===== config.mk =====
export PLATFORM = ihp-sg13g2
export DESIGN_NAME = wait_state_mem
export DESIGN_NICKNAME = d
export VERILOG_FILES = /design/src/rtl/wait_state_mem.sv
export SDC_FILE = /design/constraint.sdc
export NUM_CORES = 2
export LEC_CHECK = 0
export BUFFER_PORTS_ARGS = -buffer_cell sg13g2_buf_2
export CAP_MARGIN = 20
export CORE_ASPECT_RATIO = 0.9
export CORE_UTILIZATION = 50
export CTS_CLUSTER_DIAMETER = 60
export DETAILED_ROUTE_END_ITERATION = 6
export PLACE_DENSITY = 0.8
export SLEW_MARGIN = 20
export SYNTH_ARGS = -nofsm -noshare
export SYNTH_HDL_FRONTEND = slang
export SYNTH_SLANG_ARGS = --single-unit

===== constraint.sdc =====
create_clock -name clk -period 49.5 [get_ports clk]
set_input_delay 7.425 -clock clk [delete_from_list [all_inputs] [get_ports clk]]
set_output_delay 7.425 -clock clk [all_outputs]
set_load 0.05 [all_outputs]

===== src/rtl/wait_state_mem.sv =====
// Single-port data memory with WAIT_CYCLES extra cycles per access, byte-lane writes and address checking.
// A request is latched in IDLE, held in BUSY for WAIT_CYCLES+1 cycles, and completed with a one-cycle ready pulse in DONE.
module wait_state_mem #(
    parameter int DATA_WIDTH  = 32,
    parameter int DEPTH       = 64,
    parameter int ADDR_WIDTH  = 32,
    parameter int BASE_ADDR   = 1024,
    parameter int WAIT_CYCLES = 3
) (
    input  logic                    clk,
    input  logic                    rst,
    input  logic                    mem_read,
    input  logic                    mem_write,
    input  logic [ADDR_WIDTH-1:0]   addr,
    input  logic [DATA_WIDTH-1:0]   write_data,
    input  logic [DATA_WIDTH/8-1:0] byte_en,
    output logic [DATA_WIDTH-1:0]   read_data,
    output logic                    ready,
    output logic                    err
);
    localparam int BYTES = DATA_WIDTH / 8;
    localparam int LB    = $clog2(BYTES);
    localparam int IW    = (DEPTH > 1) ? $clog2(DEPTH) : 1;
    localparam int CW    = (WAIT_CYCLES > 0) ? $clog2(WAIT_CYCLES + 1) : 1;
    localparam logic [ADDR_WIDTH-1:0] BASE = ADDR_WIDTH'(BASE_ADDR);

    typedef enum logic [1:0] {IDLE, BUSY, DONE} state_t;

    state_t                  state;
    logic [CW-1:0]           cnt;
    logic [IW-1:0]           req_idx;
    logic [DATA_WIDTH-1:0]   req_wdata;
    logic [BYTES-1:0]        req_be;
    logic                    req_write;
    logic                    req_legal;
    logic [DATA_WIDTH-1:0]   mem [DEPTH];

    logic [ADDR_WIDTH-1:0]   off;
    logic [ADDR_WIDTH-1:0]   index_full;
    logic                    legal;

    // The offset wraps for addresses below BASE, so the explicit compare catches those.
    assign off        = addr - BASE;
    assign index_full = off >> LB;
    assign legal      = (addr >= BASE)
                     && (index_full < ADDR_WIDTH'(DEPTH))
                     && ((off & ADDR_WIDTH'(BYTES - 1)) == '0)
                     && !(mem_read && mem_write);

    always_ff @(posedge clk or posedge rst) begin
        if (rst) begin
            state     <= IDLE;
            cnt       <= '0;
            ready     <= 1'b0;
            err       <= 1'b0;
            read_data <= '0;
            req_idx   <= '0;
            req_wdata <= '0;
            req_be    <= '0;
            req_write <= 1'b0;
            req_legal <= 1'b0;
            for (int i = 0; i < DEPTH; i++) begin
                mem[i] <= '0;
            end
        end else begin
            case (state)
                IDLE: begin
                    ready <= 1'b0;
                    err   <= 1'b0;
                    if (mem_read || mem_write) begin
                        req_idx   <= index_full[IW-1:0];
                        req_wdata <= write_data;
                        req_be    <= byte_en;
                        req_write <= mem_write;
                        req_legal <= legal;
                        cnt       <= CW'(WAIT_CYCLES);
                        state     <= BUSY;
                    end
                end
                BUSY: begin
                    if (cnt == '0) begin
                        if (req_legal) begin
                            if (req_write) begin
                                for (int b = 0; b < BYTES; b++) begin
                                    if (req_be[b]) begin
                                        mem[req_idx][8*b +: 8] <= req_wdata[8*b +: 8];
                                    end
                                end
                            end else begin
                                read_data <= mem[req_idx];
                            end
                        end
                        ready <= 1'b1;
                        err   <= ~req_legal;
                        state <= DONE;
                    end else begin
                        cnt <= cnt - 1'b1;
                    end
                end
                DONE: begin
                    // Always pass through IDLE so a held request is seen as a fresh access.
                    ready <= 1'b0;
                    err   <= 1'b0;
                    state <= IDLE;
                end
                default: begin
                    ready <= 1'b0;
                    err   <= 1'b0;
                    state <= IDLE;
                end
            endcase
        end
    end
endmodule


Word-level counts from Yosys, hierarchy flattened:

Index checks and enable logic that the tools add are counted.

* flip-flop bits (word level): 2130
* input port bits: 72
* output and inout bits: 34
* logic and storage cells: 144

* $add $sub $neg: 2
* $lt $le $gt $ge: 4
* equal/unequal tests: 4
* multiplexer cells: 41
* bitwise logic cells: 3
* reduce and logical (&&, ||, !) cells: 16

Operator list (count)
* 2048-bit 2-to-1 mux: 16
* 2048-bit bitwise mux: 4
* 32-bit demux with 6-bit select: 4
* 32-bit binary-select mux with 6-bit select: 1
* 32-bit 2-to-1 mux: 3
* 32-bit by 11-bit >= comparator with 1-bit output, second input constant: 1
* 32-bit zero test: 1
* 32-bit by 11-bit subtractor with 32-bit output, second input constant: 1
* 30-bit by 7-bit less-than comparator with 1-bit output, second input constant: 1
* 24-bit 2-to-1 mux: 1
* 16-bit 2-to-1 mux: 1
* 2-bit 2-to-1 mux: 4
* 8-bit 2-to-1 mux: 1
* 2-bit one-hot mux with 2 select lines: 2
* 4-bit AND reduction: 2
* 7-bit >= comparator, second input constant: 1
* 7-bit by 1-bit less-than comparator with 1-bit output, second input constant: 1
* 6-bit inverter with 7-bit output: 1
* 2-bit != test, second input constant: 3
* 1-bit logical AND: 5
* 2-bit zero test: 2
* 1-bit 2-to-1 mux: 4
* 2-bit AND reduction: 2
* 3-bit AND reduction: 1
* other kinds (6): 7

Logic depth before layout (Yosys ltp):

* word-level depth: 25
* mapped depth: 13
* gate-level depth less buffers: 6

Worst setup path after synthesis:

No wires, ideal clock.

* path type: input-to-reg
* start: input port mem_read
* end: register req_wdata[10]
* setup time: 122 ps
* arrival time: 7947 ps
* data required time: 49378 ps
* path slack: 41431 ps
* stages on the path: 5
* cell sequence: nor2_1 nor2b_1 buf_2 buf_2 mux2_1

* longest elaborated chain between the ends: 2

RTL lines
* start, declared: line 12 `input logic mem_read,`
* 1-bit logical OR: line 70 `if (mem_read || mem_write) begin`
* 2-bit AND reduction (no line)
* end signal, assigned: line 72 `req_wdata <= write_data;`
* end, declared: line 32 `logic [DATA_WIDTH-1:0] req_wdata;`

No other way between the ends.
A chain may end at the register's enable or synchronous reset.

==> metrics.cfg <==
[run_status]
run_status=complete, but fails checks
violations_in_the_final_reports=max-fanout violations

[cts]
cts_tree=built
htreeDepth=6
clock_tree.root_cell=sg13g2_buf_16
clk-insertion-delay-late_ns=0.47
numClockSinks=2130
clk_transition_reported_paths_ns=0.02
cts_made_buffers=367
cts_hold_buf=0
resized_cells_post_cts=0
cts_setup_buffers=0
cts.path.max_buffers=4

[logic_synthesis]
synthesis.nets=7472
synth.cell_area_sq_um=185300
synthSimpleGateAreaFrac_pct=3.809
cell_with_the_most_instances_after_synthesis=sg13g2_mux2_1
synthMuxAreaShare_pct=26.97
syn_area_per_cell_sq_um=25.04
synth_compound_gate_area_share_pct=5.808
ys_top_cells_by_count=sg13g2_mux2_1 (2414), sg13g2_dfrbpq_1 (2130), sg13g2_a22oi_1 (361)
synth_xor_xnor_area_share_pct=0.007834
syn-instance-count=7400
synth_top_area_share_pct=56.31
ys_top_cells_by_area=sg13g2_dfrbpq_1 (56%), sg13g2_mux2_1 (24%), sg13g2_mux4_1 (3.3%)
dominant_combinational_cell_family_by_area_after_synthesis=multiplexers
yosys.cell_types.count=38
ys_warn_count=1
count_of_state_elements_after_synthesis=2130
yosys.area.top_type=sg13g2_dfrbpq_1
most_common_flop_cell_mapped_by_yosys=sg13g2_dfrbpq_1
synth.yosys.seq_area_share_pct=56.31

[critical_path]
worst-path-stages=16
critical_path.reg2reg.startpoint=req_idx[2]
worst-endpoint-required_ns=49.76
critPathTopFamily=buffers and inverters
worst-r2r-setup-slack_ns=45.63
cp.buffers_inverters=16
worstSetupPathType=input port to async pin
worst_path_most_repeated_cell=sg13g2_buf_1
critPathSlowestCell=sg13g2_buf_1
crit_arrival_ns=11.16
critical_path.max_fanout=8
endpoint_kind=async pin
r2r_cells=14
worstSetupStartpoint=rst
worstSetupEndpoint=req_wdata[29]
worstPathCellList=buf_2 > inv_1 > buf_1 > buf_1 > buf_1 > buf_1 > buf_1 > buf_1 > buf_1 > buf_1 > buf_1 > buf_1 > buf_1 > buf_1 > buf_1 > buf_1
critPathMaxStageDelay_ns=0.28
startpoint_type=input port
r2r_end=read_data[9]

[floorplan]
floorplan.die_area_sq_um=414500
die_height_microns=612.5
start_util_pct=50.29
num_rows=152
core_sq_um=368500
i_o_pins=106
fp.dieW_microns=676.7
tap_cell_count=0

[grt]
grt_antenna_before_repair=1
grt_first_pass_wirelength_mm=605.5
first_global_vias=69150
gr-total-overflow=0
grt.total_usage_pct=12.65
grt_start_max_net_pins=17

[route]
initialDrtViolationCount=5251
routedLengthmetal2_mm=197.3
drt_first_pass_iters=5
metal3WireLength_mm=201.1
antenna_violating_nets_post_route=0
post-route-drc-count=0
drt-vias-per-instance=8.120
num_vias=66570
finalWirelength_mm=423.6
drt-wirelength-per-cell_microns=51.67
routed_length_on_metal4_mm=23.38

[timing]
maxSlewHeadroom_pct=55.64
finalCritPeriodShare_pct=22.01
slew_violations=0
number_of_failing_setup_endpoints_in_the_final_timing_report=0
pins_over_their_fanout_limit=1
period_minus_slack_ns=10.89
least_setup_slack_across_all_paths_after_layout_ns=38.61
tightestPinTransition_ns=1.112
fin_worst_skew_ns=0.02103
grt_setup_unrepaired=no
setup_tns_ns=0
hold_violations=0
max_clock_freq_mhz=91.79

[pwr]
switching_share_pct=24.85
internal_power_w=0.003904
power_switching_w=0.001295
clockPowerShare_pct=34.7
power_density_nw_per_um2=25.94
p_total_w=0.005212
p_seq_share_pct=45.7
standby_leakage_power_nw=12140
peakVddDrop_uv=789.6
comb_power_share_pct=19.6

[placement]
dp_worst_setup_slack_ns=38.18
dpl.cell_count=7739
io_buffers=105
place.detailed.hpwl_mm=307.7
global_placement_routability_congestion=0.4987

[layout]
insertedDiodeCount=0
fin_cells=8198
nNetsFinal=8180
syn_to_final_growth_pct=8.427
drive_gt1_share_pct=8.368
layout.core_utilization_pct=54.53

[min_path]
worst_hold_path.num_cells=2
worstHoldPathType=register to register

[job]
drv_cap=0

## state kept, by name (all words and copies together) (netlist names)
name	flops
cnt	2
err	1
mem	2048
read_data	32
ready	1
req_be	4
req_idx	6
req_legal	1
req_wdata	32
req_write	1
state	2
## power groups by stage
stage          registers, W  clock network [W]  logic [W]
2_1_floorplan       0.00265                  0   0.000695
3_3_place_gp        0.00240                  0   0.000973
3_5_place_dp        0.00240                  0   0.000987
4_1_cts             0.00238            0.00179   0.000994
5_1_grt             0.00239            0.00185    0.00107
6_report            0.00238            0.00181    0.00102
## through the flow
stage	hold WS, ns	instance area (sq um)
2_1_floorplan	0.2860	185300
3_3_place_gp	0.2987	181800
3_5_place_dp	0.2892	181800
4_1_cts	0.3065	200900
5_1_grt	0.3209	200900
6_report	0.3033	200900
## metal layers
metal	vias to the layer above	global-route usage, %	share of wire [%]
Metal5	-	0.1140	0.44
Metal4	124	0.9510	5.5
Metal3	2600	21.98	47
Metal2	33440	27.97	47
Metal1	30410	-	-
## logic make-up (layout without fill, tap and decap cells)
kind of cell              Yosys count  count (layout)
AOI/OAI and AO/OA                 970             970
buffers and inverters             975            1773
xor gates and xnor gates            1               1
muxes                            2576            2576
and+or+nand+nor                   748             748
DFF                              2130            2130
## worst min path at each step
stage	from	end	slack, ns
after CTS	read_data[6]	read_data[6]	0.31
after global routing	mem[719]	mem[719]	0.32
after floorplan	req_write	req_write	0.29
after global placement	ready	ready	0.30
after detailed placement	read_data[6]	read_data[6]	0.29
final	ready	ready	0.30
## cell type report
cell class	instances	area [sq um]
fill	17570	167500
multi-input combinational	4295	67820
timing repair buffer	1261	9342
clock buffer	420	18860
inverter	53	290.3
sequential	2130	104300
clock inverter	39	272.2
## worst reg2reg max path: stages (launching register included)
cell             delay (ns)
sg13g2_dfrbpq_1        0.23
sg13g2_buf_1           0.27
sg13g2_buf_1           0.27
sg13g2_buf_1           0.37
sg13g2_buf_1           0.29
sg13g2_buf_1           0.23
sg13g2_buf_1           0.22
sg13g2_buf_1           0.33
sg13g2_buf_1           0.33
sg13g2_buf_1           0.26
sg13g2_mux4_1          0.31
sg13g2_nand2_1         0.10
sg13g2_and4_1          0.21
sg13g2_and4_1          0.18
sg13g2_a22oi_1         0.12
## cells in the final DEF, fill, tap and decap left out, drive strengths merged
cell type  instances
mux2            2414
nor3              12
a21oi            165
inv               92
a221oi           212
buf             1681
nor4              20
nand4             14
a21o              46
nor2             131
or4                3
and2              57
nand3b            12
xor2               1
mux4             162
or3                3
nand2b            39
or2                7
nand3            168
and4              35
and3              19
nand2            202
dfrbpq          2130
o21ai            186
a22oi            361
nor2b             26
Note: power is estimated with default switching activity, not from simulation.
